$ cat config.mk
export PLATFORM = ihp-sg13g2
export DESIGN_NAME = square_wave_nco_gen
export DESIGN_NICKNAME = d
export VERILOG_FILES = /design/src/rtl/square_wave_nco_gen.sv
export SDC_FILE = /design/constraint.sdc
export NUM_CORES = 1
export LEC_CHECK = 0
export BUFFER_PORTS_ARGS = -buffer_cell sg13g2_buf_2
export CORE_MARGIN = 20
export CORE_UTILIZATION = 40
export CTS_CLUSTER_DIAMETER = 50
export DETAILED_ROUTE_END_ITERATION = 7
export SLEW_MARGIN = 30
export SYNTH_ARGS = -nofsm -noshare
export SYNTH_HDL_FRONTEND = slang
export SYNTH_SLANG_ARGS = --single-unit
$ cat constraint.sdc
create_clock -name clk -period 2.3 [get_ports clk]
set_input_delay 0.46 -clock clk [delete_from_list [all_inputs] [get_ports clk]]
set_output_delay 0.46 -clock clk [all_outputs]
set_load 0.05 [all_outputs]
$ cat src/rtl/square_wave_nco_gen.sv
// Square-wave NCO: phase accumulator drives a two-level output with programmable duty and levels.
// Latency: wave_data is one clk behind the accumulator value it reflects; period_start/cfg_applied align with it.
// Backpressure: cfg_ready drops while a config waits for the next period boundary; it is never stalled otherwise.
module square_wave_nco_gen #(
    parameter int DATA_W = 8,
    parameter int ACC_W  = 24
) (
    input  logic              clk,
    input  logic              rst_n,
    input  logic              en,
    input  logic              cfg_valid,
    output logic              cfg_ready,
    input  logic [ACC_W-1:0]  cfg_fword,
    input  logic [ACC_W-1:0]  cfg_duty,
    input  logic [DATA_W-1:0] cfg_hi,
    input  logic [DATA_W-1:0] cfg_lo,
    output logic [DATA_W-1:0] wave_data,
    output logic              period_start,
    output logic              cfg_applied
);

    localparam logic [DATA_W-1:0] MID      = {1'b1, {(DATA_W-1){1'b0}}};
    localparam logic [ACC_W-1:0]  DUTY_RST = {1'b1, {(ACC_W-1){1'b0}}};

    typedef enum logic [1:0] {
        IDLE     = 2'd0,
        RUN      = 2'd1,
        RUN_PEND = 2'd2
    } state_t;

    state_t              state;
    logic [ACC_W-1:0]    acc;
    logic                wrap_q;
    logic                applied_q;

    logic [ACC_W-1:0]    fword_a;
    logic [ACC_W-1:0]    duty_a;
    logic [DATA_W-1:0]   hi_a;
    logic [DATA_W-1:0]   lo_a;

    logic [ACC_W-1:0]    fword_p;
    logic [ACC_W-1:0]    duty_p;
    logic [DATA_W-1:0]   hi_p;
    logic [DATA_W-1:0]   lo_p;

    logic                pend;
    logic                hs;
    logic [ACC_W:0]      sum;
    logic                carry;

    assign pend      = (state == RUN_PEND);
    assign cfg_ready = !pend;
    assign hs        = cfg_valid && cfg_ready;
    assign sum       = {1'b0, acc} + {1'b0, fword_a};
    assign carry     = sum[ACC_W];

    // Accumulator, sample generation and config staging; new settings only switch in at a wrap or on leaving RUN.
    always_ff @(posedge clk or negedge rst_n) begin
        if (!rst_n) begin
            state        <= IDLE;
            acc          <= '0;
            wrap_q       <= 1'b0;
            applied_q    <= 1'b0;
            wave_data    <= MID;
            period_start <= 1'b0;
            cfg_applied  <= 1'b0;
            fword_a      <= '0;
            duty_a       <= DUTY_RST;
            hi_a         <= '1;
            lo_a         <= MID;
            fword_p      <= '0;
            duty_p       <= '0;
            hi_p         <= '0;
            lo_p         <= '0;
        end else begin
            // cfg_applied trails the activation edge so it lines up with the first sample using it
            cfg_applied <= applied_q;
            if (!en) begin
                state        <= IDLE;
                acc          <= '0;
                wrap_q       <= 1'b0;
                wave_data    <= MID;
                period_start <= 1'b0;
                if (pend) begin
                    fword_a   <= fword_p;
                    duty_a    <= duty_p;
                    hi_a      <= hi_p;
                    lo_a      <= lo_p;
                    applied_q <= 1'b1;
                end else if (hs) begin
                    fword_a   <= cfg_fword;
                    duty_a    <= cfg_duty;
                    hi_a      <= cfg_hi;
                    lo_a      <= cfg_lo;
                    applied_q <= 1'b1;
                end else begin
                    applied_q <= 1'b0;
                end
            end else begin
                wave_data    <= (acc < duty_a) ? hi_a : lo_a;
                acc          <= sum[ACC_W-1:0];
                wrap_q       <= carry;
                // First sample after leaving IDLE has acc=0, so it opens a period too
                period_start <= (state == IDLE) || wrap_q;
                applied_q    <= 1'b0;
                case (state)
                    RUN_PEND: begin
                        if (carry) begin
                            fword_a   <= fword_p;
                            duty_a    <= duty_p;
                            hi_a      <= hi_p;
                            lo_a      <= lo_p;
                            applied_q <= 1'b1;
                            state     <= RUN;
                        end
                    end
                    default: begin
                        // A handshake on a wrap edge is only staged; it waits a full period
                        if (hs) begin
                            fword_p <= cfg_fword;
                            duty_p  <= cfg_duty;
                            hi_p    <= cfg_hi;
                            lo_p    <= cfg_lo;
                            state   <= RUN_PEND;
                        end else begin
                            state   <= RUN;
                        end
                    end
                endcase
            end
        end
    end

endmodule

$ cat ihp-sg13g2_excerpts/config.mk
# From ihp-sg13g2/config.mk (excerpt)
# A value set with ?= is a default, which the design's own settings replace.
export DONT_USE_CELLS += \
sg13g2_lgcp_1 \
sg13g2_sighold \
sg13g2_slgcp_1 \
sg13g2_dfrbp_2
export IO_PLACER_V ?= Metal2
export IO_PLACER_H ?= Metal3
export CORE_MARGIN ?= 17.5
export PLACE_DENSITY ?= 0.65
export MIN_ROUTING_LAYER    ?= Metal2
export MAX_ROUTING_LAYER    ?= Metal5
$ cat ihp-sg13g2_excerpts/tech.lef
# From ihp-sg13g2/lef/sg13g2_tech.lef (excerpt)
LAYER Metal1
  TYPE ROUTING ;
  DIRECTION HORIZONTAL ;
  PITCH 0.42 ;
  WIDTH 0.16 ;
END Metal1
LAYER Metal2
  TYPE ROUTING ;
  DIRECTION VERTICAL ;
  PITCH 0.48 ;
  WIDTH 0.20 ;
END Metal2
LAYER Metal3
  TYPE ROUTING ;
  DIRECTION HORIZONTAL ;
  PITCH 0.42 ;
  WIDTH 0.20 ;
END Metal3
LAYER Metal4
  TYPE ROUTING ;
  DIRECTION VERTICAL ;
  PITCH 0.48 ;
  WIDTH 0.20 ;
END Metal4
LAYER Metal5
  TYPE ROUTING ;
  DIRECTION HORIZONTAL ;
  PITCH 0.42 ;
  WIDTH 0.20 ;
END Metal5
# From ihp-sg13g2/lef/sg13g2_stdcell.lef (excerpt)
SITE CoreSite
  CLASS CORE ;
  SIZE 0.48 BY 3.78 ;
END CoreSite
$ cat ihp-sg13g2_excerpts/setRC.tcl
# From ihp-sg13g2/setRC.tcl (excerpt)
# kohm/um and pF/um, for estimates until the routed wires are extracted.
set_layer_rc -layer Metal2 -resistance 2.53519E-03 -capacitance 1.69121E-04
set_layer_rc -layer Metal3 -resistance 1.54329E-03 -capacitance 1.82832E-04
set_layer_rc -layer Metal4 -resistance 6.31424E-04 -capacitance 1.66454E-04
set_layer_rc -layer Metal5 -resistance 6.84051E-04 -capacitance 8.57431E-05
set_wire_rc -signal -resistance 2.07259E-03 -capacitance 1.73072E-04
set_wire_rc -clock -resistance 2.48603E-03 -capacitance 1.44812E-04
$ cat ihp-sg13g2_excerpts/cells.lib
/* Excerpt of the cell library that the flow read, with its values unchanged. Cells: for some kinds
   of gate, the type with the most instances after synthesis of the first run. It also covers part
   of the worst setup path after layout of the first run. Some of that path's arcs have their delay
   table, in full. Where several tables fit an arc's edges, the slowest sets its delay; tables that
   set no delay on this path are left out. Other cells, attributes and tables are omitted. */
/* ihp-sg13g2/lib/sg13g2_stdcell_typ_1p20V_25C.lib */
library (sg13g2_stdcell_typ_1p20V_25C) {
  delay_model : table_lookup;
  capacitive_load_unit (1,pf);
  leakage_power_unit : "1pW";
  time_unit : "1ns";
  voltage_unit : "1V";
  input_threshold_pct_fall : 50;
  input_threshold_pct_rise : 50;
  nom_temperature : 25;
  nom_voltage : 1.2;
  output_threshold_pct_fall : 50;
  output_threshold_pct_rise : 50;
  slew_lower_threshold_pct_fall : 20;
  slew_lower_threshold_pct_rise : 20;
  slew_upper_threshold_pct_fall : 80;
  slew_upper_threshold_pct_rise : 80;
  operating_conditions (sg13g2_stdcell_typ_1p20V_25C) {
    process : 1;
    temperature : 25;
    voltage : 1.2;
  }
  lu_table_template (TIMING_DELAY_7x7ds1) {
    variable_1 : input_net_transition;
    variable_2 : total_output_net_capacitance;
  }
  cell (sg13g2_buf_1) {
    area : 7.2576;
    pin (X) {
      direction : "output";
      function : "A";
      timing () {
        related_pin : "A";
        timing_sense : positive_unate;
        timing_type : combinational;
        cell_rise (TIMING_DELAY_7x7ds1) {
          index_1 ("0.0186, 0.0966, 0.174, 0.3294, 0.6408, 1.263, 2.5074");
          index_2 ("0.001, 0.0234, 0.039, 0.0648, 0.108, 0.18, 0.3");
          values ( \
            "0.0497009, 0.115315, 0.158891, 0.230819, 0.350969, 0.551218, 0.884669", \
            "0.0829743, 0.149228, 0.192875, 0.26469, 0.385024, 0.585176, 0.91895", \
            "0.103788, 0.170779, 0.214343, 0.286279, 0.406452, 0.606907, 0.940268", \
            "0.132908, 0.202704, 0.246186, 0.317797, 0.437829, 0.63809, 0.971759", \
            "0.172056, 0.249008, 0.292117, 0.363637, 0.483223, 0.683356, 1.01661", \
            "0.224761, 0.315172, 0.358203, 0.429152, 0.5489, 0.747993, 1.08054", \
            "0.295565, 0.406667, 0.45348, 0.525325, 0.64542, 0.845755, 1.1786" \
          );
        }
      }
    }
    pin (A) {
      direction : "input";
      capacitance : 0.00226339;
      rise_capacitance : 0.00229273;
      fall_capacitance : 0.00223405;
    }
  }
  cell (sg13g2_dfrbpq_1) {
    area : 48.9888;
    cell_leakage_power : 510.516;
    pin (Q) {
      direction : "output";
      function : "IQ";
    }
    pin (CLK) {
      direction : "input";
      capacitance : 0.00276968;
      rise_capacitance : 0.00296935;
      fall_capacitance : 0.00253673;
    }
    pin (D) {
      direction : "input";
      capacitance : 0.00141962;
      rise_capacitance : 0.00140953;
      fall_capacitance : 0.00142972;
    }
    pin (RESET_B) {
      direction : "input";
      capacitance : 0.00508666;
      rise_capacitance : 0.00509659;
      fall_capacitance : 0.00507838;
    }
    ff (IQ,IQN) {
      clear : "RESET_B'";
      clocked_on : "CLK";
      next_state : "D";
    }
  }
  cell (sg13g2_mux2_1) {
    area : 18.144;
    cell_leakage_power : 246.339;
    pin (X) {
      direction : "output";
      function : "(!S*A0)+(S*A1)";
      timing () {
        related_pin : "S";
        timing_sense : negative_unate;
        timing_type : combinational;
        when : "(A0 * !A1)";
        cell_fall (TIMING_DELAY_7x7ds1) {
          index_1 ("0.0186, 0.0966, 0.174, 0.3294, 0.6408, 1.263, 2.5074");
          index_2 ("0.001, 0.0234, 0.039, 0.0648, 0.108, 0.18, 0.3");
          values ( \
            "0.138607, 0.204684, 0.240811, 0.299048, 0.395457, 0.555442, 0.821987", \
            "0.171992, 0.237997, 0.274246, 0.332492, 0.428918, 0.58914, 0.855724", \
            "0.193266, 0.259153, 0.295551, 0.353757, 0.450214, 0.610351, 0.876965", \
            "0.223782, 0.289763, 0.326061, 0.384371, 0.480781, 0.640974, 0.90745", \
            "0.268417, 0.334422, 0.370815, 0.429111, 0.525507, 0.685743, 0.952196", \
            "0.330238, 0.396961, 0.433315, 0.491585, 0.588106, 0.748273, 1.01484", \
            "0.412935, 0.481315, 0.517845, 0.576458, 0.672935, 0.833431, 1.0999" \
          );
        }
      }
    }
    pin (A0) {
      direction : "input";
      capacitance : 0.00278055;
      rise_capacitance : 0.00282301;
      fall_capacitance : 0.00273808;
    }
    pin (A1) {
      direction : "input";
      capacitance : 0.00288461;
      rise_capacitance : 0.0029269;
      fall_capacitance : 0.00284232;
    }
    pin (S) {
      direction : "input";
      capacitance : 0.00505031;
      rise_capacitance : 0.00509659;
      fall_capacitance : 0.00500403;
    }
  }
  cell (sg13g2_nor2_1) {
    area : 7.2576;
    cell_leakage_power : 82.9235;
    pin (Y) {
      direction : "output";
      function : "!(A+B)";
    }
    pin (A) {
      direction : "input";
      capacitance : 0.00304068;
      rise_capacitance : 0.00301218;
      fall_capacitance : 0.00306918;
    }
    pin (B) {
      direction : "input";
      capacitance : 0.00291906;
      rise_capacitance : 0.00299277;
      fall_capacitance : 0.00284534;
    }
  }
  cell (sg13g2_o21ai_1) {
    area : 9.072;
    cell_leakage_power : 126.64;
    pin (Y) {
      direction : "output";
      function : "!((A1+A2)*B1)";
      timing () {
        related_pin : "A1";
        timing_sense : negative_unate;
        timing_type : combinational;
        cell_fall (TIMING_DELAY_7x7ds1) {
          index_1 ("0.0186, 0.0966, 0.174, 0.3294, 0.6408, 1.263, 2.5074");
          index_2 ("0.001, 0.0234, 0.039, 0.0648, 0.108, 0.18, 0.3");
          values ( \
            "0.0463427, 0.141384, 0.206096, 0.312835, 0.491527, 0.788969, 1.28459", \
            "0.0732122, 0.176555, 0.241735, 0.348663, 0.527427, 0.824863, 1.32033", \
            "0.089886, 0.206298, 0.274053, 0.382101, 0.560917, 0.858647, 1.35448", \
            "0.11147, 0.254549, 0.329951, 0.444608, 0.626838, 0.925009, 1.42063", \
            "0.137592, 0.328458, 0.419869, 0.550991, 0.749079, 1.05726, 1.55546", \
            "0.166737, 0.433131, 0.552685, 0.716619, 0.949946, 1.29328, 1.81636", \
            "0.199399, 0.565233, 0.732938, 0.954609, 1.25187, 1.66783, 2.264" \
          );
        }
      }
    }
    pin (A1) {
      direction : "input";
      capacitance : 0.00337155;
      rise_capacitance : 0.00346418;
      fall_capacitance : 0.00327892;
    }
    pin (A2) {
      direction : "input";
      capacitance : 0.0033406;
      rise_capacitance : 0.00352754;
      fall_capacitance : 0.00315366;
    }
    pin (B1) {
      direction : "input";
      capacitance : 0.00320963;
      rise_capacitance : 0.00329962;
      fall_capacitance : 0.00311964;
    }
  }
}
# Word-level counts from Yosys, hierarchy flattened
# Index checks and enable logic that the tools add are counted.
# Widths: inputs -> output; s select.
# word_totals
reg_bits	166
input_bits	68
# classes
add_sub_neg	1
n_lt_le_gt_ge	1
eq_ne	4
muxes	34
bitwise	1
reduce_logical	7
# ops
operator	count
$mux 24	11
$mux 8	12
$add 24x24->25	1
$lt 24x24->1	1
$mux 2	4
$mux 1	7
$reduce_and 3->1	2
$ne 2x1->1 const B	2
$ne 3x2->1 const B	1
$eq 2x2->1 const B	1
$logic_not 2->1	1
$reduce_bool 2->1	1
$logic_and 1x1->1	1
$logic_not 1->1	1
$logic_or 1x1->1	1
$not 1->1	1

# Depth between registers and ports, before layout
# Gate-level depths: netlist of the first run.
# depth
depth_word	6
mapped_depth	13

# Worst setup path before layout of the first run
# OpenSTA, ideal clock, no wires.
# synth_path
kind	register to register
start	reg acc[19]
end	reg fword_a[22]
t_arrival_ns	1.508
required_ns	2.178
slack_ns	0.670
path_stages_with_launch	14
path_buffers	4
period_less_slack_ns	1.630
path_cell_list	dfrbpq_1 -> buf_8 -> nand2_2 -> nand2_2 -> a22oi_1 -> o21ai_1 -> a21oi_2 -> o21ai_1 -> nand4_1 -> nand3_1 -> buf_4 -> buf_16 -> buf_16 -> mux2_1
# synth_between
elab_chain_len	3
# synth_lines
item	line_no	source
start, declared	32	logic [ACC_W-1:0] acc;
start signal, assigned	101	acc <= sum[ACC_W-1:0];
$add 24x24->25	54	assign sum = {1'b0, acc} + {1'b0, fword_a};
$ne 2x1->1 (no source line)	-	
$reduce_and 3->1 (no source line)	-	
end signal, assigned	85	fword_a <= fword_p;
end signal, assigned	91	fword_a <= cfg_fword;
end signal, assigned	109	fword_a <= fword_p;
end, declared	36	logic [ACC_W-1:0] fword_a;
# Every way passes these cells.
# A chain may end at the register's enable or synchronous reset.

# Worst setup path after layout of the first run
# layout_path
start	reg acc[20]
end	reg lo_a[5]
# layout_between
elab_chain_len	3
# layout_lines
item	line_no	source
$add 24x24->25	54	
$ne 2x1->1 (no source line)	-	
$reduce_and 3->1 (no source line)	-	
end signal, assigned	88	lo_a <= lo_p;
end signal, assigned	94	lo_a <= cfg_lo;
end signal, assigned	112	lo_a <= lo_p;
end, declared	39	logic [DATA_W-1:0] lo_a;
# Every way passes these cells.

# Use of the excerpt's cells after synthesis of the first run
# synth_cells_by_type
cell_type	count	total_area_um2
mux2_1	183	3320.4
dfrbpq_1	166	8132.1
nor2_1	56	406.4
o21ai_1	45	408.2
buf_1	35	254.0
types not in the excerpt (30)	291	3367.1
total	776	15888.3

# Slew, load and delay along the final worst setup path of the first run
# Extracted parasitics: loads include the wires, and delays are computed at the effective capacitance, not at the whole load.
# layout_path_start
kind	register to register
launch_clk_at_ns	0.3690
# layout_path_arcs
cell_type	arc	edge_in_out	input_wire_delay_ns	in_slew_ns	fanout	load_pF	arc_delay_ns
dfrbpq_1	CLK -> Q	rise -> rise	0.0000	0.0307	6	0.0306	0.2473
buf_1	A -> X	rise -> rise	0.0001	0.1294	4	0.0203	0.1489
o21ai_1	A1 -> Y	rise -> fall	0.0002	0.0910	2	0.0092	0.1088
o21ai_1	A2 -> Y	fall -> rise	0.0001	0.0765	4	0.0216	0.2295
a21oi_2	A1 -> Y	rise -> fall	0.0002	0.2407	1	0.0048	0.1028
o21ai_1	A2 -> Y	fall -> rise	0.0000	0.0692	5	0.0206	0.2194
nand4_1	D -> Y	rise -> fall	0.0003	0.2317	2	0.0071	0.1885
nand3_1	B -> Y	fall -> rise	0.0001	0.1419	2	0.0121	0.1111
buf_2	A -> X	rise -> rise	0.0000	0.0843	4	0.0153	0.1097
buf_1	A -> X	rise -> rise	0.0002	0.0435	8	0.0542	0.2116
mux2_1	S -> X	rise -> fall	0.0010	0.2253	1	0.0051	0.2153
# layout_path_end
t_arrival_ns	2.2643
required_ns	2.5510
slack_ns	0.2867

==> results of run 1 <==
metrics by stage:
| stage | hold slack, ns | util [%] | cells | worst slack [ns] |
|---|---|---|---|---|
| floorplan | 0.184 | - | 776 | 0.670 |
| global placement | 0.185 | 42.0 | 870 | 0.317 |
| detailed placement | 0.184 | 42.0 | 870 | 0.299 |
| CTS | 0.194 | 46.0 | 925 | 0.282 |
| global route | 0.197 | 46.0 | 925 | 0.0832 |
| finish | 0.193 | 46.0 | 925 | 0.287 |
sequential cells by signal, indices dropped and copies added (netlist names), 24 cells and up:
signal and cells:
duty_a 24, fword_a 24, acc 24, fword_p 24, duty_p 24
power groups by stage:
stage	logic (uW)	registers, uW	clock network, uW
after floorplan	2720	5720	0
after global placement	2950	5950	0
after detailed placement	2980	5970	0
after CTS	3000	5950	3070
after global routing	3290	6060	3200
final	2990	5940	3040
cells by family (layout without fill, tap and decap cells):
kind of cell,count (synthesis),count (layout),synth area share (%)
flops,166,166,51.2
compound gates,110,110,7.21
buf+inv,87,236,6.00
xor+xnor,45,45,4.11
simple gates,180,180,9.97
mux,188,188,21.5
cells in the mapped netlist, drive strengths merged, types with 12 or more instances:
| master | n |
|---|---|
| and2 | 13 |
| a221oi | 13 |
| o21ai | 45 |
| nand2 | 29 |
| a21o | 15 |
| inv | 28 |
| nand2b | 20 |
| nor2 | 56 |
| xor2 | 12 |
| buf | 59 |
| mux2 | 188 |
| xnor2 | 33 |
| nor2b | 14 |
| dfrbpq | 166 |
| a21oi | 27 |
worst max-delay path: cells and delay by family (launching register included):
family | cells | cell delay [ns]
DFF | 1 | 0.25
AOI/OAI and AO/OA | 4 | 0.66
muxes | 1 | 0.22
buffers and inverters | 3 | 0.47
and+or+nand+nor | 2 | 0.30
layout make-up:
cell class                      count  area, sq um
Fill cell                        2235        21100
Sequential cell                   166         8130
Clock buffer                       49         1500
Timing Repair Buffer              153         1320
Clock inverter                      6         32.7
Inverter                           28          152
Multi-Input combinational cell    523         6800
how the worst min path moves through the flow:
| stage | from | endpoint | depth (start not counted) |
|---|---|---|---|
| after floorplan | applied_q$_DFF_PN0_ | cfg_applied$_DFF_PN0_ | 0 |
| after global placement | applied_q$_DFF_PN0_ | cfg_applied$_DFF_PN0_ | 0 |
| after detailed placement | applied_q$_DFF_PN0_ | cfg_applied$_DFF_PN0_ | 0 |
| after CTS | applied_q$_DFF_PN0_ | cfg_applied$_DFF_PN0_ | 0 |
| after global routing | applied_q$_DFF_PN0_ | cfg_applied$_DFF_PN0_ | 0 |
| final | applied_q$_DFF_PN0_ | cfg_applied$_DFF_PN0_ | 0 |
layer usage:
metal | vias to the layer above | global-route usage, % | part of all wire [%]
Metal4 | 0 | 0 | 1.4
Metal1 | 3114 | - | -
Metal3 | 50 | 11.2 | 49
Metal5 | - | 0 | 0
Metal2 | 2638 | 14.2 | 50
==> impl_results.md, run 1 <==
* Die ar. at 0.0573 sq mm
* Critical path launch point type: flop
* Gate power share at 25.0%
* Die height at 239 um
* I/O pin count at 79
* Hold-fix buffers, CTS at 0
* Register area share after synthesis at 51.2%
* Reg power frac at 49.7%
* Failing checks: fanout limit
* CTS tree: built
* Total grt overflow at 0
* Final Cell Area at roughly 0.018 sq mm
* Worst reg2reg startpoint: acc[20]$_DFF_PN0_
* Outcome: finished with violations
* Core Area at roughly 0.039 sq mm
* Critical Path Sink Type: flop
* LEAKAGE at 1.45 uW
* Num rows at 52
* Vias at 5802
* Final Hold Fails at 0
* Die Wd at 239 um
* Overall Global Routing Usage at under 10%
* P per Cell Area at around 670 mW/mm^2
* Antenna violations before repair at 0
* PortBufs at between 70 and 80
* Psw at between 2000 and 3000 uW
* Critical path class: flop to flop
* Critical Path RT at 2.55 ns
* CP Capture Point: lo_a[5]$_DFFE_PN0P_
* Final setup vio count at 0
* Fin crit share at slightly below 90%
* Most frequent cells in the layout: 183 x mux2_1, 166 x dfrbpq_1, 91 x buf_2
* Register-to-register setup slack at about 0.29 ns
* Synth area leader: dfrbpq_1
* TAP cells at 0
* First-iteration detailed-routing DRC count at 202
* Clock Skews at a little over 0.006 ns
* RSZ-0062 raised after global routing: false
* First-pass GRT wire length at about 42 mm
* CTS root buffer: buf_8
* Post-CTS setup buffer count at 0
* Initial Util at around two fifths
* Top cell type's share of synthesized area at about half
* Clk slew on worst S/H paths at 0.03 ns
* H-tree levels at 5
* Clock power frac at ~25%
* Wire length per cell at 29.0 um
* Crit path from: acc[20]$_DFF_PN0_
* Clock latency on the worst-skew pair at 0.37 ns
* Syn Area/Cell at 20.5 sq um
* WL Metal3 at 13.1 mm
* Wire length on Metal2 at 13.3 mm
* ANT cells at 0
* Slew @ Worst Pin at ~0.31 ns
* Final nets at 989
* Netlist Area Pre-Place at 0.0159 sq mm
* Synth Register Bits at 166
* Peak VDD IR at 8.94 mV
* GP Congestion at 0.511
* DRC Markers at 0
* CTS buffer count at 49
* Final Max Slew Viols at 0
* Maximum clock rate at 0.497 GHz
* Most common cell after layout, fill and taps aside: mux2_1
* Max-fanout violation count at 1
* Switch share at 25.0%
* Post-synth cell types at 35
* Pwr Total at ~12000 uW
* Max Root-Sink Buffers at 3
* Largest net degree at the start of global routing at 17
* Relative slew slack at between 80% and 90%
* Synth-to-Final Area Change at 13.0%
* Crit path DAT at 2.26 ns
* Synth area leaders: dfrbpq_1 51%, mux2_1 21%, xnor2_1 3.0%, o21ai_1 2.6%, nor2_1 2.6%
* Via/cell ratio at 6.27
* Final wirelength at 26.8 mm
* Syn_nets at 844
* Pint at 8980 uW
* Worst path slowest cell: dfrbpq_1
* Syn Inst Count at 776
* Vias in the first global route at 6425
* Crit Path Max Fanout at 8
* Post-cts resize count at 0
* Final min period at 2.01 ns
* Critical Path Max Stage Delay at between 0.2 and 0.3 ns
* Worst r2r dst: lo_a[5]$_DFFE_PN0P_
* Area after DPL at 0.0164 sq mm
* Metal4 WL at around 370 um
* First drt pass iteration count at 4
* Proportion of layout cells with a drive suffix above 1 at ~17%
* Post-DP HPWL at 20.0 mm
* CP dominant cell by count: o21ai_1
* FF-to-FF path depth at 10
* Primary FF master, synth: dfrbpq_1
* Hold Path Class: flop to flop
* Maxcap violations at 0
* YS warnings at 1
* Accumulated negative setup slack at 0 ns
* Routed Antenna Nets at 0
* Clock sinks at 166
* CP cell instances: buf_1 > o21ai_1 > o21ai_1 > a21oi_2 > o21ai_1 > nand4_1 > nand3_1 > buf_2 > buf_1 > mux2_1
Note: power is estimated with default switching activity, not from simulation.
==> inputs of run 2 (changes only) <==
- clock period: 2.3 -> 2.54 ns (I/O delays scaled with it)
==> run 2 against run 1 <==
Net effect: the run still ends with fanout limit unresolved; hold slack better by 0.027 ns; die area unchanged; critical path depth grew 1; cell area is 0.40% lower; count of clock-buffer cells in the layout unchanged; cell count down 0.22%; clock power decreased by 9.9%; global-route usage about the same; sequential power is 9.3% lower; worst setup slack improved by 0.17 ns; register-to-register slack better by 0.17 ns.
==> impl_results.md, run 2 (same netlist as run 1, synthesis figures left out) <==
* LEAKAGE at 1.45 uW (about the same)
* Overall Global Routing Usage at 6.25% (was 6.29%)
* CTS buffer count at 49 (unchanged)
* Peak VDD IR at 6.29 mV (was 8.94 mV)
* Proportion of layout cells with a drive suffix above 1 at 16.1% (was 17.0%)
* Cell Count, Final, Fillers Out at 923 (was 925)
* Final Hold Fails at 0 (unchanged)
* WL Metal3 at 12.7 mm (was 13.1 mm)
* Die ar. at 0.0573 sq mm (unchanged)
* CTS root buffer: buf_8 (unchanged)
* I/O pin count at 79 (unchanged)
* Post-DP HPWL at 20.2 mm (was 20.0 mm)
* Largest net degree at the start of global routing at 17 (unchanged)
* Via/cell ratio at 6.25 (was 6.27)
* Worst reg2reg startpoint: fword_a[19]$_DFFE_PN0P_ (was acc[20]$_DFF_PN0_)
* Fin crit share at 82.2% (was 87.5%)
* RSZ-0062 raised after global routing: false (unchanged)
* Metal4 WL at 311 um (was 366 um)
* CP cell instances: nand2_2 > nand2_2 > a22oi_1 > o21ai_1 > a21oi_2 > o21ai_1 > nand4_1 > nand3_1 > buf_1 > buf_1 > mux2_2 (was buf_1 > o21ai_1 > o21ai_1 > a21oi_2 > o21ai_1 > nand4_1 > nand3_1 > buf_2 > buf_1 > mux2_1)
* CP delay by family, top: compound AO/OA/AOI/OAI gates (unchanged)
* Crit path DAT at 2.34 ns (was 2.26 ns)
* Clk slew on worst S/H paths at 0.03 ns (about the same)
* Relative slew slack at 86.8% (was 87.6%)
* FF-to-FF path depth at 11 (was 10)
* Antenna violations before repair at 0 (unchanged)
* P per Cell Area at 605 mW/mm^2 (was 667 mW/mm^2)
* Failing checks: fanout limit (unchanged)
* Crit Path Max Fanout at 8 (unchanged)
* Routed Antenna Nets at 0 (unchanged)
* WP buf/inv at 2 (was 3)
* Die Wd at 239 um (unchanged)
* Max-fanout violation count at 1 (unchanged)
* TAP cells at 0 (unchanged)
* Worst path slowest cell: buf_1 (was dfrbpq_1)
* First-iteration detailed-routing DRC count at 214 (was 202)
* Initial Util at 40.7% (unchanged)
* Hold-fix buffers, CTS at 0 (unchanged)
* Hold Path Class: flop to flop (unchanged)
* ANT cells at 0 (unchanged)
* Area occupied by multi-input gates at 0.00680 sq mm (unchanged)
* Vias in the first global route at 6340 (was 6425)
* Placed cells at 868 (was 870)
* Slew @ Worst Pin at 0.330 ns (was 0.312 ns)
* Critical path class: flop to flop (unchanged)
* Most common cell after layout, fill and taps aside: mux2_1 (unchanged)
* Critical Path Sink Type: flop (unchanged)
* Wire length per cell at 28.9 um (was 29.0 um)
* Clock latency on the worst-skew pair at 0.37 ns (about the same)
* Die height at 239 um (unchanged)
* Maxcap violations at 0 (unchanged)
* FILL cells at 2219 (was 2235)
* Final wirelength at 26.7 mm (was 26.8 mm)
* Maximum clock rate at 0.479 GHz (was 0.497 GHz)
* Final min period at 2.09 ns (was 2.01 ns)
* Wire length on Metal2 at 13.6 mm (was 13.3 mm)
* H-tree levels at 5 (unchanged)
* Critical path launch point type: flop (unchanged)
* Flip-flop and latch area at 0.00813 sq mm (unchanged)
* Total grt overflow at 0 (unchanged)
* Critical Path Max Stage Delay at 0.26 ns (was 0.25 ns)
* Final Max Slew Viols at 0 (unchanged)
* Register-to-register setup slack at 0.45 ns (was 0.29 ns)
* Outcome: finished with violations (unchanged)
* Post-cts resize count at 0 (unchanged)
* Hold path depth at 0 (unchanged)
* First-pass GRT wire length at 42.0 mm (was 42.1 mm)
* Most frequent cells in the layout: 183 x mux2_1, 166 x dfrbpq_1, 86 x buf_2 (was 183 x mux2_1, 166 x dfrbpq_1, 91 x buf_2)
* GP Congestion at 0.507 (was 0.511)
* Max Root-Sink Buffers at 3 (unchanged)
* Critical Path RT at 2.79 ns (was 2.55 ns)
* Accumulated negative setup slack at 0 ns (unchanged)
* Final hold slack at 0.219 ns (was 0.193 ns)
* Num rows at 52 (unchanged)
* Clock sinks at 166 (unchanged)
* Vias at 5767 (was 5802)
* Hold endpoint: cfg_applied$_DFF_PN0_ (unchanged)
* Post-CTS setup buffer count at 0 (unchanged)
* First drt pass iteration count at 4 (unchanged)
* Core Area at 0.0391 sq mm (unchanged)
* PortBufs at 78 (unchanged)
* Final nets at 987 (was 989)
* CTS tree: built (unchanged)
* DRC Markers at 0 (unchanged)
* Synth-to-Final Area Change at 12.5% (was 13.0%)
* Worst r2r dst: fword_a[3]$_DFFE_PN0P_ (was lo_a[5]$_DFFE_PN0P_)
* Clock Skews at 0.0122 ns (was 0.00622 ns)
* HP Start: applied_q$_DFF_PN0_ (unchanged)
* Final setup vio count at 0 (unchanged)
-- run 2: layout make-up --
class / instances / area share, %
Timing Repair Buffer: 151 / 7.00
Clock buffer: 49 / 8.41
Multi-Input combinational cell: 523 / 38.1
Inverter: 28 / 0.853
Clock inverter: 6 / 0.183
Sequential cell: 166 / 45.5
-- run 2: how the worst max path moves through the flow --
stage	from	end	slack (ns)	cells past startpoint
after floorplan	acc[19]$_DFF_PN0_	fword_a[22]$_DFFE_PN0P_	0.91	13
after global placement	fword_a[0]$_DFFE_PN0P_	fword_a[7]$_DFFE_PN0P_	0.50	11
after detailed placement	fword_a[0]$_DFFE_PN0P_	fword_a[7]$_DFFE_PN0P_	0.45	11
after CTS	fword_a[0]$_DFFE_PN0P_	fword_a[3]$_DFFE_PN0P_	0.41	11
after global routing	acc[18]$_DFF_PN0_	fword_a[3]$_DFFE_PN0P_	0.23	11
final	fword_a[19]$_DFFE_PN0P_	fword_a[3]$_DFFE_PN0P_	0.45	11
-- run 2: report_power, final --
group	internal, uW	total, uW	switching (uW)
Combinational	1410	2690	1280
Sequential	4830	5390	559
Clock	1870	2740	862
-- run 2: stage by stage --
stage | worst slack, ns | instance area [sq um] | utilization (%) | total power, uW
6_report | 0.453 | 17900 | 45.8 | 10800
4_1_cts | 0.412 | 17900 | 45.8 | 10900
3_5_place_dp | 0.452 | 16300 | 41.8 | 8090
2_1_floorplan | 0.910 | 15900 | - | 7650
3_3_place_gp | 0.504 | 16300 | 41.8 | 8040
5_1_grt | 0.227 | 17900 | 45.8 | 11300
-- run 2: worst register-to-register path, stage delays in order, from the launching register on --
cell      delay [ns]
dfrbpq_1        0.22
nand2_2         0.11
nand2_2         0.04
a22oi_1         0.08
o21ai_1         0.23
a21oi_2         0.10
o21ai_1         0.22
nand4_1         0.20
nand3_1         0.09
buf_1           0.18
buf_1           0.26
mux2_2          0.23
-- run 2: layer usage --
layer	vias to the layer above	part of all wire, %	GRT usage, %
Metal5	-	0	0
Metal4	0	1.2	0
Metal3	39	48	10.9
Metal2	2608	51	14.4
Metal1	3120	-	-
==> inputs of run 3 (changes only) <==
- clock period: 2.54 -> 1.85 ns (I/O delays scaled with it)
==> run 3 against run 2 <==
Net effect: the flow still finishes with violations (fanout limit); cell area increased by 3.8%; register-to-register slack got worse by 0.38 ns; hold slack got worse by 0.024 ns; power increased by 41%; critical path depth increased by 1; clock power increased by 37%; count of clock-buffer cells in the layout unchanged; critical endpoint is now fword_a[6]$_DFFE_PN0P_; via count increased by 1.8%.
==> impl_results.md, run 3 (same netlist as run 1, synthesis figures left out) <==
* Outcome: finished with violations (unchanged)
* Failing checks: fanout limit (unchanged)
* Num rows at 52 (unchanged)
* Flip-flop and latch area at 0.00815 sq mm (was 0.00813 sq mm)
* Psw at 3780 uW (was 2700 uW)
* Slew @ Worst Pin at 0.242 ns (was 0.330 ns)
* Accumulated negative setup slack at 0 ns (unchanged)
* Clock sinks at 166 (unchanged)
* RSZ-0062 raised after global routing: true (was false)
* Metal4 WL at 104 um (was 311 um)
* Overall Global Routing Usage at 6.25% (about the same)
* Pwr Total at 15300 uW (was 10800 uW)
* Die height at 239 um (unchanged)
* FILL cells at 2230 (was 2219)
* Maximum clock rate at 0.562 GHz (was 0.479 GHz)
* Crit path DAT at 2.03 ns (was 2.34 ns)
* Area occupied by multi-input gates at 0.00681 sq mm (was 0.00680 sq mm)
* Relative slew slack at 90.3% (was 86.8%)
* Final Max Slew Viols at 0 (unchanged)
* I/O pin count at 79 (unchanged)
* TAP cells at 0 (unchanged)
* Final wirelength at 26.8 mm (was 26.7 mm)
* Vias at 5869 (was 5767)
* Antenna violations before repair at 0 (unchanged)
* Clk slew on worst S/H paths at 0.03 ns (about the same)
* Routed Antenna Nets at 0 (unchanged)
* CTS tree: built (unchanged)
* Clock latency on the worst-skew pair at 0.37 ns (about the same)
* Total grt overflow at 0 (unchanged)
* Via/cell ratio at 6.00 (was 6.25)
* Wire length on Metal2 at 13.9 mm (was 13.6 mm)
* PortBufs at 78 (unchanged)
* Peak VDD IR at 13.1 mV (was 6.29 mV)
* ANT cells at 0 (unchanged)
* Maxcap violations at 0 (unchanged)
* Critical Path Sink Type: flop (unchanged)
* Switch share at 24.7% (was 24.9%)
* First-pass GRT wire length at 42.0 mm (about the same)
* Largest net degree at the start of global routing at 17 (unchanged)
* Vias in the first global route at 6537 (was 6340)
* Hold-fix buffers, CTS at 0 (unchanged)
* Clock Skews at 0.0114 ns (was 0.0122 ns)
* Final setup vio count at 0 (unchanged)
* Proportion of layout cells with a drive suffix above 1 at 19.0% (was 16.1%)
* Reg power frac at 47.9% (was 49.8%)
* Worst path slowest cell: a221oi_1 (was buf_1)
* Final min period at 1.78 ns (was 2.09 ns)
* Pint at 11500 uW (was 8120 uW)
* P per Cell Area at 824 mW/mm^2 (was 605 mW/mm^2)
* Hold Path Class: input port to flop (was flop to flop)
* Max-fanout violation count at 1 (unchanged)
* Critical path launch point type: flop (unchanged)
* H-tree levels at 5 (unchanged)
* Initial Util at 40.7% (unchanged)
* Crit Path Max Fanout at 8 (unchanged)
* Core Area at 0.0391 sq mm (unchanged)
* CTS buffer count at 49 (unchanged)
* Critical Path RT at 2.10 ns (was 2.79 ns)
* CP cell instances: o21ai_1 > a221oi_1 > nor2_2 > nor4_2 > nand2_2 > nand2_2 > nand4_1 > nand3_1 > buf_4 > buf_8 > buf_8 > mux2_2 (was nand2_2 > nand2_2 > a22oi_1 > o21ai_1 > a21oi_2 > o21ai_1 > nand4_1 > nand3_1 > buf_1 > buf_1 > mux2_2)
* Synth-to-Final Area Change at 16.8% (was 12.5%)
* LEAKAGE at 1.41 uW (was 1.45 uW)
* Most frequent cells in the layout: 183 x mux2_1, 155 x dfrbpq_1, 96 x buf_1 (was 183 x mux2_1, 166 x dfrbpq_1, 86 x buf_2)
* Critical Path Max Stage Delay at 0.23 ns (was 0.26 ns)
* Wire length per cell at 27.4 um (was 28.9 um)
* Final nets at 1042 (was 987)
* Gate power share at 27.6% (was 24.9%)
* Most common cell after layout, fill and taps aside: mux2_1 (unchanged)
* Final Hold Fails at 0 (unchanged)
* Post-DP HPWL at 20.2 mm (about the same)
* First drt pass iteration count at 4 (unchanged)
* Die Wd at 239 um (unchanged)
* CTS root buffer: buf_8 (unchanged)
* First-iteration detailed-routing DRC count at 224 (was 214)
* Clock power frac at 24.5% (was 25.3%)
* Fin crit share at 96.1% (was 82.2%)
* DRC Markers at 0 (unchanged)
* Die ar. at 0.0573 sq mm (unchanged)
* GP Congestion at 0.508 (was 0.507)
* Max Root-Sink Buffers at 3 (unchanged)
* WL Metal3 at 12.8 mm (was 12.7 mm)
* Critical path class: flop to flop (unchanged)
## run 3: final cells by class
type | instances | area share, %
Clock inverter | 6 | 0.176
Inverter | 28 | 0.821
Clock buffer | 49 | 8.10
Timing Repair Buffer | 206 | 10.3
Sequential cell | 166 | 43.9
Multi-Input combinational cell | 523 | 36.7
## run 3: path summary, 6_finish.rpt
| check | start | cells after the start | to | slack, ns |
|---|---|---|---|---|
| max | acc[7]$_DFF_PN0_ | 12 | fword_a[6]$_DFFE_PN0P_ | 0.07 |
| min | cfg_fword[20] | 2 | fword_p[20]$_DFFE_PN0P_ | 0.19 |
| max reg2reg | acc[7]$_DFF_PN0_ | 12 | fword_a[6]$_DFFE_PN0P_ | 0.07 |
| min reg2reg | applied_q$_DFF_PN0_ | 0 | cfg_applied$_DFF_PN0_ | 0.20 |
| max in group asynchronous | rst_n | 4 | duty_a[13]$_DFFE_PN0P_ | 1.02 |
| min in group asynchronous | rst_n | 1 | lo_p[2]$_DFFE_PN0P_ | 0.24 |
## run 3: worst max-delay path, delay by kind of cell (launching register included)
kind / cells / cell delay (ns)
muxes: 1 / 0.17
and+or+nand+nor: 6 / 0.67
AOI/OAI and AO/OA: 2 / 0.30
DFF: 1 / 0.21
buffers and inverters: 3 / 0.31
## run 3: power groups by stage
stage / sequential [uW] / clock [uW] / combinational, uW
after global routing: 7460 / 3950 / 4670
after CTS: 7310 / 3800 / 4010
after global placement: 7320 / 0 / 3920
final: 7320 / 3750 / 4230
after detailed placement: 7340 / 0 / 3970
after floorplan: 7120 / 0 / 3390
## run 3: what timing repair did
action,in CTS,in global routing
endpoints found under the setup margin,0,69
setup buffers,0,21
resized for setup,0,27
## run 3: metal layers
metal   GRT usage, %  vias to the layer above  share of wire (%)
Metal5             0                        -                  0
Metal4             0                        0               0.39
Metal3          11.2                       30                 48
Metal2          14.1                     2597                 52
Metal1             -                     3242                  -
## run 3: metrics by stage
stage	util, %	std cells	hold slack, ns	cell area (sq um)	setup slack (ns)
floorplan	-	776	0.184	15900	0.220
CTS	46.8	958	0.163	18300	0.000187
detailed placement	42.9	903	0.197	16700	0.0266
global placement	42.9	903	0.195	16700	0.0587
finish	47.5	978	0.195	18600	0.0715
global route	47.5	978	0.163	18600	-0.0636
